<file path="config.mk">
export PLATFORM = ihp-sg13g2
export DESIGN_NAME = bus_matrix
export DESIGN_NICKNAME = d
export VERILOG_FILES = /design/src/rtl/bus_matrix.sv
export SDC_FILE = /design/constraint.sdc
export NUM_CORES = 1
export LEC_CHECK = 0
export BUFFER_PORTS_ARGS = -buffer_cell sg13g2_buf_1
export CAP_MARGIN = 20
export CORE_MARGIN = 25
export CORE_UTILIZATION = 35
export DETAILED_ROUTE_END_ITERATION = 12
export SLEW_MARGIN = 10
export SYNTH_ARGS = -nofsm -noshare
export SYNTH_HDL_FRONTEND = slang
export SYNTH_SLANG_ARGS = --single-unit
</file>
<file path="constraint.sdc">
create_clock -name i_clk -period 1.9 [get_ports i_clk]
set_input_delay 0.57 -clock i_clk [delete_from_list [all_inputs] [get_ports i_clk]]
set_output_delay 0.57 -clock i_clk [all_outputs]
set_load 0.02 [all_outputs]
</file>
<file path="src/rtl/bus_matrix.sv">
// N-source / M-destination bus mux with bus-hold, conflict and timeout tracking,
// and a ready/stall write handshake. Define BUS_MATRIX_STRICT_EN to blank the bus on conflicts.
module bus_matrix #(
    parameter int DATA_W    = 8,
    parameter int N_SRC     = 4,
    parameter int N_DST     = 6,
    parameter int CNT_W     = 4,
    parameter int STALL_MAX = 15
) (
    input  logic                    i_clk,
    input  logic                    i_reset,
    input  logic [N_SRC*DATA_W-1:0] i_srcData,
    input  logic [N_SRC-1:0]        i_srcOe,
    input  logic [N_DST-1:0]        i_dstWr,
    input  logic [N_DST-1:0]        i_dstReady,
    input  logic                    i_errClear,
    output logic [DATA_W-1:0]       o_bus,
    output logic [N_DST-1:0]        o_dstWr,
    output logic                    o_stall,
    output logic                    o_conflict,
    output logic                    o_timeout,
    output logic [CNT_W-1:0]        o_errCount
);
    typedef enum logic [1:0] {IDLE, WAIT, ABORT} state_t;

    localparam int SCW = 8;
    localparam logic [CNT_W-1:0] CNT_MAX = '1;

    function automatic logic [CNT_W-1:0] satAdd(input logic [CNT_W-1:0] a, input logic [1:0] inc);
        logic [CNT_W:0] sum;
        sum = {1'b0, a} + (CNT_W+1)'(inc);
        return sum[CNT_W] ? CNT_MAX : sum[CNT_W-1:0];
    endfunction

    state_t           state, stateNext;
    logic [SCW-1:0]   stallCnt, stallCntNext;
    logic [DATA_W-1:0] holdReg, busSel;
    logic             anyOe, multiOe, readyAll, stallReq, abortEntry;
    logic             holdLoad, wrBlock;

    // Lowest-index enabled source wins; with no enables the hold register drives the bus.
    always_comb begin
        busSel = holdReg;
        for (int k = N_SRC - 1; k >= 0; k--) begin
            if (i_srcOe[k]) busSel = i_srcData[k*DATA_W +: DATA_W];
        end
    end

    assign anyOe    = |i_srcOe;
    assign multiOe  = |(i_srcOe & (i_srcOe - N_SRC'(1)));
    assign readyAll = &(~i_dstWr | i_dstReady);

`ifdef BUS_MATRIX_STRICT_EN
    assign o_bus    = multiOe ? '0 : busSel;
    assign holdLoad = anyOe & ~multiOe;
    assign wrBlock  = multiOe;
`else
    assign o_bus    = busSel;
    assign holdLoad = anyOe;
    assign wrBlock  = 1'b0;
`endif

    assign stallReq = (|i_dstWr) & ~readyAll & (state != ABORT);
    assign o_stall  = stallReq;
    assign o_dstWr  = (readyAll && state != ABORT && !wrBlock) ? i_dstWr : '0;

    always_comb begin
        stateNext    = state;
        stallCntNext = stallCnt;
        abortEntry   = 1'b0;
        case (state)
            IDLE: begin
                if (stallReq) begin
                    stateNext    = WAIT;
                    stallCntNext = SCW'(1);
                end
            end
            WAIT: begin
                if (readyAll || i_dstWr == '0) begin
                    stateNext    = IDLE;
                    stallCntNext = '0;
                end else if (stallCnt == SCW'(STALL_MAX)) begin
                    stateNext    = ABORT;
                    stallCntNext = '0;
                    abortEntry   = 1'b1;
                end else begin
                    stallCntNext = stallCnt + SCW'(1);
                end
            end
            ABORT: begin
                stateNext    = IDLE;
                stallCntNext = '0;
            end
            default: begin
                stateNext    = IDLE;
                stallCntNext = '0;
            end
        endcase
    end

    always_ff @(posedge i_clk) begin
        if (i_reset) begin
            state      <= IDLE;
            stallCnt   <= '0;
            holdReg    <= '0;
            o_conflict <= 1'b0;
            o_timeout  <= 1'b0;
            o_errCount <= '0;
        end else begin
            state    <= stateNext;
            stallCnt <= stallCntNext;
            if (holdLoad) holdReg <= o_bus;
            // Clear wins over any increment arriving in the same cycle.
            if (i_errClear) begin
                o_conflict <= 1'b0;
                o_timeout  <= 1'b0;
                o_errCount <= '0;
            end else begin
                if (multiOe)    o_conflict <= 1'b1;
                if (abortEntry) o_timeout  <= 1'b1;
                o_errCount <= satAdd(o_errCount, {1'b0, multiOe} + {1'b0, abortEntry});
            end
        end
    end
endmodule

</file>
==> results of run 1 <==
==> layout make-up <==
cell class | count | area (um^2)
clock buffer | 5 | 72.6
fill | 523 | 4230
inverter | 19 | 103
multi-input combinational | 164 | 1680
sequential | 24 | 1180
tie | 24 | 174
timing repair buffer | 100 | 887
==> final timing paths <==
| check | from | to |
|---|---|---|
| setup / recovery | i_dstWr[5] | o_dstWr[5] |
| hold / removal | holdReg[1]$_SDFFE_PP0P_ | holdReg[1]$_SDFFE_PP0P_ |
| setup reg to reg | stallCnt[0]$_SDFFE_PP0P_ | o_errCount[0]$_SDFF_PP0_ |
| hold reg to reg | holdReg[1]$_SDFFE_PP0P_ | holdReg[1]$_SDFFE_PP0P_ |
==> Yosys cell counts <==
| cell | instances |
|---|---|
| tiehi | 1 |
| nand3b_1 | 3 |
| or4_2 | 1 |
| mux2_1 | 1 |
| a21oi_2 | 1 |
| buf_1 | 5 |
| or2_1 | 1 |
| and4_1 | 2 |
| nand2b_1 | 4 |
| nor4_2 | 2 |
| xnor2_1 | 2 |
| or4_1 | 3 |
| a21o_1 | 2 |
| a221oi_1 | 11 |
| nor4_1 | 1 |
| nand2_1 | 22 |
| a21oi_1 | 17 |
| nor2b_1 | 8 |
| nor2_1 | 19 |
| and2_1 | 9 |
| nand3_1 | 5 |
| o21ai_1 | 13 |
| and3_1 | 4 |
| or3_1 | 1 |
| nand4_1 | 6 |
| buf_2 | 4 |
| a22oi_1 | 18 |
| dfrbpq_1 | 24 |
| inv_1 | 19 |
| nor3_1 | 8 |
==> registers in the layout, indices dropped and copies added (netlist names) <==
signal	flops
o_conflict	1
o_errCount	4
state	2
o_timeout	1
holdReg	8
stallCnt	8
==> stage by stage <==
stage | instances | util | setup slack (ps)
after floorplan | 240 | - | 21.9
after global placement | 329 | 0.458 | -29.8
after detailed placement | 329 | 0.458 | -119
after CTS | 334 | 0.470 | 3.91
after global routing | 336 | 0.492 | -70.5
final | 336 | 0.492 | 2.12
==> layer usage <==
layer,up-vias,global-route usage
Metal2,822,0.110
Metal5,-,0
Metal4,0,0
Metal3,11,0.0920
Metal1,1020,-
==> power breakdown <==
part	switching (mW)	internal [mW]	total, mW
clock	0.109	0.0971	0.207
combinational	0.104	0.0817	0.185
sequential	0.00941	0.704	0.713
==> worst max-delay path, delay by kind of cell <==
kind / cells / cell delay, ps
and+or+nand+nor: 5 / 590
buffers and inverters: 2 / 160
==> cells by family after synthesis <==
logic type      synth area share
buf+inv                   0.0587
flops                      0.392
mux                      0.00605
xor+xnor                 0.00968
other cells              0.00242
compound gates             0.222
simple gates               0.309
==> layout by cell type, fill, tap and decap left out, types with 5 or more instances in the layout <==
cell type | synthesis | layout
nor2_1 | 19 | 15
buf_1 | 5 | 77
buf_2 | 4 | 15
a221oi_1 | 11 | 11
dfrbpq_1 | 24 | 24
buf_8 | 0 | 5
nor3_1 | 8 | 8
buf_4 | 0 | 7
a21oi_1 | 17 | 15
nand2_1 | 22 | 21
nor2b_1 | 8 | 6
o21ai_1 | 13 | 13
tiehi | 1 | 24
nand4_1 | 6 | 6
and2_1 | 9 | 8
nand3_1 | 5 | 5
a22oi_1 | 18 | 18
inv_1 | 19 | 19
==> repair_timing <==
action | CTS | global route
gates resized for setup | 9 | 30
endpoints found under the setup margin | 10 | 15
pin swaps | 2 | 7
setup buffers | 0 | 2
hold endpoints to repair | 0 | 0
==> qor.csv, run 1 <==
metric,value,unit
crit_arrival,1330,ps
drv_cap,0,
yosys.area.top_type_share,0.392,
relSlewSlack,0.860,
report.power.total,1.11,mW
timing.final.hold_violations,0,
cts_tree,built,
whs,310,ps
metal4WireLength,41,um
boundaryPins,72,
p_leak,278,nW
synth-seq-cells,24,
cp-end-kind,output port,
antenna_found_initial,0,
syn_to_final_growth,36.4,%
synth_cells,217,
grt_max_degree,9,
cts_hold_buf,0,
worstPathCellList,buf_16 -> nor2b_2 -> nor4_2 -> nand2_2 -> nor2_2 -> and2_1 -> buf_2,
path_clk_slew,50,ps
cts_max_level,2,
finalMaxSlewViolations,0,
vdd_drop_max,1.93,mV
start_kind,input port,
wl_metal2,3480,um
portBuffers,71,
drc,0,
place_area,3810,um^2
grt_use_total,0.0502,
crit_type,in2out,
die_y,143,um
chipWidth,143,um
clkSinkCount,24,
crit_path_max_fanout,6,
grt_pass1_wl,11500,um
place.gp.congestion,0.603,
clock.fmax,527,MHz
insertion_delay,200,ps
status,finished clean,
finalNetCount,389,
top_layer,Metal4,
drive_gt1_frac,0.125,
crit_required,1330,ps
antenna_cells,0,
antenna_left,0,
dr.pass1.iters,4,
fin_setup_tns,0,ps
yosysUniqueCellTypes,30,
setup_viol,0,
synth.avg_cell_area,13.8,um^2
vias_per_cell,5.51,
clockBufferDepth,2,
dieArea,20300,um^2
overflow,0,
vias,1853,
fin_skew,5.17,ps
nWellTaps,0,
num_rows,24,
synth_largest_area_cell,dfrbpq_1,
finish.instance_area,4090,um^2
cts_made_buffers,5,
design.core.area,8320,um^2
syn_area,3000,um^2
initialDrtViolationCount,117,
min_path_cells,2,
yosysSeqAreaShare,0.392,
slowest_stage,nor4_2,
grt_pass1_vias,1927,
period_needed,1900,ps
dp_hpwl,6240,um
synth_area_leaders,"dfrbpq_1 39%, a22oi_1 6.5%, a221oi_1 5.3%, nand2_1 5.3%, a21oi_1 5.1%",
reg2reg_slack,620,ps
tightest_slew,352,ps
wl_per_cell,22.4,um
hp-class,reg2reg,
grt_setup_unrepaired,true,
drv_fanout,0,
r2r_cells,5,
initial_core_util,0.361,
post-route-period-util,0.999,
ys_warn_count,1,
finalWirelength,7530,um
metal3WireLength,4010,um
cp_slowest_stage_delay,170,ps
p_per_area,270,nW/um^2
clockRootBuffer,buf_4,
No activity file was read; power rests on OpenSTA's default activity.
==> inputs of run 2 (changes only) <==
--- a/config.mk
+++ b/config.mk
@@ -5,6 +5,7 @@
 export SDC_FILE = /design/constraint.sdc
 export NUM_CORES = 1
 export LEC_CHECK = 0
+export ABC_AREA = 1
 export BUFFER_PORTS_ARGS = -buffer_cell sg13g2_buf_1
 export CAP_MARGIN = 20
 export CORE_MARGIN = 25
==> run 2 against run 1 <==
Area after synthesis down 15%. Register-to-register slack better by 90 ps. Setup slack better by 58 ps. Critical path type unchanged. Largest power group unchanged.
==> qor.csv, run 2 <==
metric,value,unit,change
reg_top3,"holdReg (8), stallCnt (8), o_errCount (4)",,unchanged
yosysUniqueCellTypes,25,,was 30
crit_start,i_srcOe[0],,was i_dstWr[5]
synth_area_leaders,"dfrbpq_1 46%, nand2_1 7.1%, nor2_1 6.8%, a22oi_1 6.8%, inv_1 6.0%",,"was dfrbpq_1 39%, a22oi_1 6.5%, a221oi_1 5.3%, nand2_1 5.3%, a21oi_1 5.1%"
metal3WireLength,2660,um,was 4010 um
drive_gt1_frac,0.119,,was 0.125
grt_use_total,0.0465,,was 0.0502
synthFlopType,dfrbpq_1,,unchanged
clock.fmax,544,MHz,was 527 MHz
path_clk_slew,40,ps,was 50 ps
synth.avg_cell_area,13.7,um^2,was 13.8 um^2
crit_family,simple AND/OR/NAND/NOR gates,,unchanged
finalNetCount,346,,was 389
insertion_delay,190,ps,was 200 ps
overflow,0,,unchanged
dp_hpwl,5240,um,was 6240 um
wl_per_cell,20.6,um,was 22.4 um
p_leak,235,nW,was 278 nW
fin_skew,1.72,ps,was 5.17 ps
synthTopCellsByCount,"28 x inv_1, 25 x nand2_1, 24 x dfrbpq_1, 24 x nor2_1, 16 x a22oi_1",,"was 24 x dfrbpq_1, 22 x nand2_1, 19 x inv_1, 19 x nor2_1, 18 x a22oi_1"
initial_core_util,0.362,,was 0.361
timing.final.ws_setup,60.5,ps,was 2.12 ps
drc,0,,unchanged
hp-class,reg2reg,,unchanged
post-route-period-util,0.968,,was 0.999
crit_path_max_fanout,4,,was 6
portBuffers,71,,unchanged
finalWirelength,6050,um,was 7530 um
initialDrtViolationCount,58,,was 117
synth_largest_area_cell,dfrbpq_1,,unchanged
relSlewSlack,0.881,,was 0.860
syn_area,2550,um^2,was 3000 um^2
finalMaxSlewViolations,0,,unchanged
wl_metal2,3330,um,was 3480 um
num_rows,22,,was 24
synth-seq-cells,24,,unchanged
nWellTaps,0,,unchanged
instances_no_fill,293,,was 336
design.core.area,7070,um^2,was 8320 um^2
min_from,state[1]$_SDFFE_PP0P_,,was holdReg[1]$_SDFFE_PP0P_
chipWidth,135,um,was 143 um
dr.pass1.iters,4,,unchanged
timing.final.hold_violations,0,,unchanged
antenna_left,0,,unchanged
place.gp.congestion,0.590,,was 0.603
dp.cells,287,,was 329
grt_pass1_wl,9300,um,was 11500 um
clkSinkCount,24,,unchanged
worstPathCellList,buf_1 -> nor2_2 -> nand2_2 -> nor2b_2 -> buf_2 -> a22oi_1 -> nor2b_2 -> inv_1 -> buf_2,,was buf_16 -> nor2b_2 -> nor4_2 -> nand2_2 -> nor2_2 -> and2_1 -> buf_2
whs,292,ps,was 310 ps
syn_to_final_growth,33.1,%,was 36.4%
antenna_cells,0,,unchanged
report.power.total,1.06,mW,was 1.11 mW
crit_type,in2out,,unchanged
drv_cap,0,,unchanged
ys_warn_count,1,,unchanged
crit_arrival,1270,ps,was 1330 ps
period_needed,1840,ps,was 1900 ps
dp_slack,-27.9,ps,was -119 ps
vdd_drop_max,2.44,mV,was 1.93 mV
setup_viol,0,,unchanged
synth_most_common_cell,inv_1,,was dfrbpq_1
fin_setup_tns,0,ps,unchanged
grt_pass1_vias,1513,,was 1927
die_y,135,um,was 143 um
cp_num_buf_inv,4,,was 2
cts_tree,built,,unchanged
metal4WireLength,54,um,was 41 um
tightest_slew,299,ps,was 352 ps
drv_fanout,0,,unchanged
layout_commonest_cell,buf_1,,unchanged
vias_per_cell,4.76,,was 5.51
synth_cells,186,,was 217
grt_max_degree,9,,unchanged
final_cell_mix,"69 x buf_1, 27 x inv_1, 24 x nand2_1, 24 x dfrbpq_1, 24 x tiehi",,"was 77 x buf_1, 24 x dfrbpq_1, 24 x tiehi"
cp_slowest_stage_delay,100,ps,was 170 ps
dieArea,18300,um^2,was 20300 um^2
yosys.area.top_type_share,0.460,,was 0.392
slowest_stage,buf_2,,was nor4_2
cp-end-kind,output port,,unchanged
r2r_start,stallCnt[0]$_SDFFE_PP0P_,,unchanged
p_per_area,311,nW/um^2,was 270 nW/um^2
cts_max_level,2,,unchanged
antenna_found_initial,0,,unchanged
cts_made_buffers,5,,unchanged
yosysSeqAreaShare,0.460,,was 0.392
regArea,1180,um^2,unchanged
start_kind,input port,,unchanged
vias,1394,,was 1853
crit_required,1330,ps,about the same
clockBufferDepth,2,,unchanged
status,finished clean,,unchanged
multi_input_area,1200,um^2,was 1680 um^2
clockRootBuffer,buf_4,,unchanged
boundaryPins,72,,unchanged
fill_cells,462,,was 523
-- run 2: cell count changes after synthesis, sizes merged, moves of 5 or more --
cell,before,now
a21oi,18,7
a221oi,11,0
inv,19,30
o21ai,13,4
buf,9,2
nand2,22,29
nor2,19,25
nand3,5,10
nand4,6,1
nor2b,8,13
-- run 2: through the flow --
stage          cell area [um^2]   util
4_1_cts                    3360  0.475
3_5_place_dp               3270  0.463
6_report                   3400  0.481
2_1_floorplan              2720      -
3_3_place_gp               3270  0.463
5_1_grt                    3400  0.481
-- run 2: cells by family (layout without fill, tap and decap cells) --
group,Yosys count,in the layout,synth area share
AND/OR/NAND/NOR,97,97,0.325
flip-flops,24,24,0.460
buffers and inverters,32,116,0.0774
other,1,24,0.00284
XOR/XNOR,4,4,0.0227
AO/OA/AOI/OAI,28,28,0.112
-- run 2: path summary, 6_finish.rpt --
check,to,slack [ps],cells past startpoint
hold / removal,stallCnt[0]$_SDFFE_PP0P_,290,1
setup reg to reg,o_errCount[1]$_SDFF_PP0_,710,8
setup / recovery,o_bus[1],60,9
hold reg to reg,stallCnt[0]$_SDFFE_PP0P_,290,1
-- run 2: layout make-up --
| class | instances | share of cell area |
|---|---|---|
| flip-flops and latches | 24 | 0.346 |
| clock buffers | 5 | 0.0213 |
| repair buffers | 81 | 0.179 |
| multi-input cells | 129 | 0.353 |
| tie cells | 24 | 0.0512 |
| inverters | 30 | 0.0496 |
-- run 2: metal layers --
metal,vias to the layer above,track usage,part of all wire
Metal1,814,-,-
Metal2,572,0.120,0.55
Metal3,8,0.0714,0.44
Metal4,0,0,0.0089
Metal5,-,0,0
-- run 2: what timing repair did --
item                       CTS  global route
hold buffers                 0             0
pin swaps                    0             3
setup buffers                0             1
gates resized for setup      7            12
setup endpoints to repair    4             8
-- run 2: power by group --
part           internal [mW]  total, mW  switching (mW)
sequential             0.706      0.712         0.00641
combinational         0.0606      0.147          0.0864
clock                 0.0970      0.200           0.102
total                  0.863       1.06           0.195
==> inputs of run 3 (changes only) <==
--- a/config.mk
+++ b/config.mk
@@ -10,6 +10,7 @@
 export CAP_MARGIN = 20
 export CORE_MARGIN = 25
 export CORE_UTILIZATION = 35
+export CTS_BUF_LIST = sg13g2_buf_4 sg13g2_buf_8 sg13g2_buf_16
 export DETAILED_ROUTE_END_ITERATION = 12
 export SLEW_MARGIN = 10
 export SYNTH_ARGS = -nofsm -noshare
==> constraint.sdc (replaced) <==
create_clock -name i_clk -period 1.9 [get_ports i_clk]
set_input_delay 0.095 -clock i_clk [delete_from_list [all_inputs] [get_ports i_clk]]
set_output_delay 0.095 -clock i_clk [all_outputs]
set_load 0.02 [all_outputs]
==> run 3 against run 2 <==
Sequential power about the same. Clock power up 2%. First-iteration DRC count up 8.6%. Critical path type is now reg2reg.
==> qor.csv, run 3 (synthesis results as in run 2) <==
metric,value,unit,change
die_y,135,um,unchanged
vdd_drop_max,3.92,mV,was 2.44 mV
cts_hold_buf,0,,unchanged
initialDrtViolationCount,63,,was 58
start_kind,flop,,was input port
overflow,0,,unchanged
status,finished clean,,unchanged
reg2reg_slack,700,ps,was 710 ps
report.power.total,1.05,mW,was 1.06 mW
path_clk_slew,50,ps,was 40 ps
finalWirelength,5910,um,was 6050 um
design.core.area,7070,um^2,unchanged
grt_pass1_vias,1414,,was 1513
reg_top3,"holdReg (8), stallCnt (8), o_errCount (4)",,unchanged
antenna_cells,0,,unchanged
r2r_cells,8,,unchanged
min_from,i_errClear,,was state[1]$_SDFFE_PP0P_
setup_viol,0,,unchanged
grt_use_total,0.0452,,was 0.0465
worstPathCellList,nand3_1 -> inv_2 -> nand3_1 -> nor3_2 -> nand2_2 -> nand2_2 -> nand4_1 -> a21oi_1,,was buf_1 -> nor2_2 -> nand2_2 -> nor2b_2 -> buf_2 -> a22oi_1 -> nor2b_2 -> inv_1 -> buf_2
num_rows,22,,unchanged
metal4_usage,0,,unchanged
drv_cap,0,,unchanged
min_path_cells,4,,was 1
whs,84.2,ps,was 292 ps
cp_slowest_stage_delay,230,ps,was 100 ps
p_per_area,320,nW/um^2,was 311 nW/um^2
cp_num_buf_inv,1,,was 4
finalNetCount,338,,was 346
antenna_found_initial,0,,unchanged
fin_setup_tns,0,ps,unchanged
wl_metal2,3190,um,was 3330 um
crit_path_max_fanout,5,,was 4
drc,0,,unchanged
vias,1338,,was 1394
cts_resized,0,,was 7
dp_hpwl,5040,um,was 5240 um
grt_busiest_layer,Metal2,,unchanged
vias_per_cell,4.69,,was 4.76
r2r_start,stallCnt[0]$_SDFFE_PP0P_,,unchanged
timing.final.hold_violations,0,,unchanged
finalMaxSlewViolations,0,,unchanged
initial_core_util,0.362,,unchanged
crit_required,1970,ps,was 1330 ps
clkSinkCount,24,,unchanged
p_leak,241,nW,was 235 nW
grt_setup_unrepaired,false,,
dr.pass1.iters,4,,unchanged
slowest_stage,dfrbpq_1,,was buf_2
grt_use_metal2,0.114,,was 0.120
cp-end-kind,flop,,was output port
clockRootBuffer,buf_4,,unchanged
portBuffers,71,,unchanged
crit_type,reg2reg,,was in2out
cts_made_buffers,5,,unchanged
final_util,0.466,,was 0.481
post-route-period-util,0.631,,was 0.968
post-cts-setup-buffers,0,,unchanged
antenna_left,0,,unchanged
cts_max_level,2,,unchanged
relSlewSlack,0.865,,was 0.881
place.gp.congestion,0.586,,was 0.590
drv_fanout,0,,unchanged
layout_commonest_cell,buf_1,,unchanged
boundaryPins,72,,unchanged
insertion_delay,190,ps,about the same
worstHoldEndpoint,o_errCount[2]$_SDFF_PP0_,,was stallCnt[0]$_SDFFE_PP0P_
metal3WireLength,2710,um,was 2660 um
final_cell_mix,"73 x buf_1, 28 x inv_1, 25 x nand2_1",,"was 69 x buf_1, 27 x inv_1, 24 x nand2_1, 24 x dfrbpq_1, 24 x tiehi"
tightest_slew,338,ps,was 299 ps
fin_skew,1.95,ps,was 1.72 ps
wl_per_cell,20.7,um,was 20.6 um
nWellTaps,0,,unchanged
clockBufferDepth,2,,unchanged
dieArea,18300,um^2,unchanged
fill_cells,457,,was 462
hp-class,in2reg,,was reg2reg
grt_max_degree,9,,unchanged
crit_arrival,1270,ps,about the same
syn_to_final_growth,28.9,%,was 33.1%
clock.fmax,835,MHz,was 544 MHz
crit_family,simple AND/OR/NAND/NOR gates,,unchanged
chipWidth,135,um,unchanged
grt_pass1_wl,8930,um,was 9300 um
r2r-end,o_errCount[0]$_SDFF_PP0_,,was o_errCount[1]$_SDFF_PP0_
drive_gt1_frac,0.0526,,was 0.119
cts_tree,built,,unchanged
grt_util_metal3,0.0712,,was 0.0714
metal4WireLength,0,um,was 54 um
period_needed,1200,ps,was 1840 ps
## run 3: changes by cell type in the layout (fill, tap and decap cells not counted), sizes merged
cell | previous run | this run
buf | 86 | 78
## run 3: power by group
| part | total (mW) | internal [mW] | switching (mW) |
|---|---|---|---|
| clock | 0.204 | 0.0971 | 0.107 |
| combinational | 0.137 | 0.0537 | 0.0832 |
| sequential | 0.712 | 0.705 | 0.00610 |
## run 3: worst max-delay path by stage
stage | from | end | slack, ps | cells past startpoint
2_1_floorplan | stallCnt[0]$_SDFFE_PP0P_ | o_errCount[0]$_SDFF_PP0_ | 870 | 8
3_3_place_gp | i_srcOe[0] | o_bus[2] | 710 | 8
3_5_place_dp | i_srcOe[0] | o_errCount[0]$_SDFF_PP0_ | 690 | 11
4_1_cts | stallCnt[0]$_SDFFE_PP0P_ | o_errCount[1]$_SDFF_PP0_ | 690 | 8
5_1_grt | stallCnt[0]$_SDFFE_PP0P_ | o_errCount[1]$_SDFF_PP0_ | 560 | 8
6_report | stallCnt[0]$_SDFFE_PP0P_ | o_errCount[0]$_SDFF_PP0_ | 700 | 8
## run 3: final cells by class
class / count / area [um^2] / area share
Sequential cell: 24 / 1180 / 0.357
Multi-Input combinational cell: 129 / 1170 / 0.356
Timing Repair Buffer: 73 / 530 / 0.161
Tie cell: 24 / 174 / 0.0529
Inverter: 30 / 167 / 0.0507
Clock buffer: 5 / 72.6 / 0.0220
## run 3: metal layers
layer   vias to the layer above  share of wire
Metal5                        -              0
Metal4                        0              0
Metal3                        0           0.46
Metal2                      544           0.54
Metal1                      794              -
## run 3: worst reg2reg max path: stages (launching register included)
cell and delay, ps:
dfrbpq_1 230, nand3_1 140, inv_2 50, nand3_1 140, nor3_2 180, nand2_2 80
nand2_2 60, nand4_1 120, a21oi_1 90
## run 3: metrics by stage
stage / cells / setup WS [ps] / instance area [um^2]
after global routing: 285 / 559 / 3290
after floorplan: 209 / 868 / 2720
final: 285 / 702 / 3290
after CTS: 285 / 693 / 3290
after global placement: 280 / 710 / 3220
after detailed placement: 280 / 693 / 3220
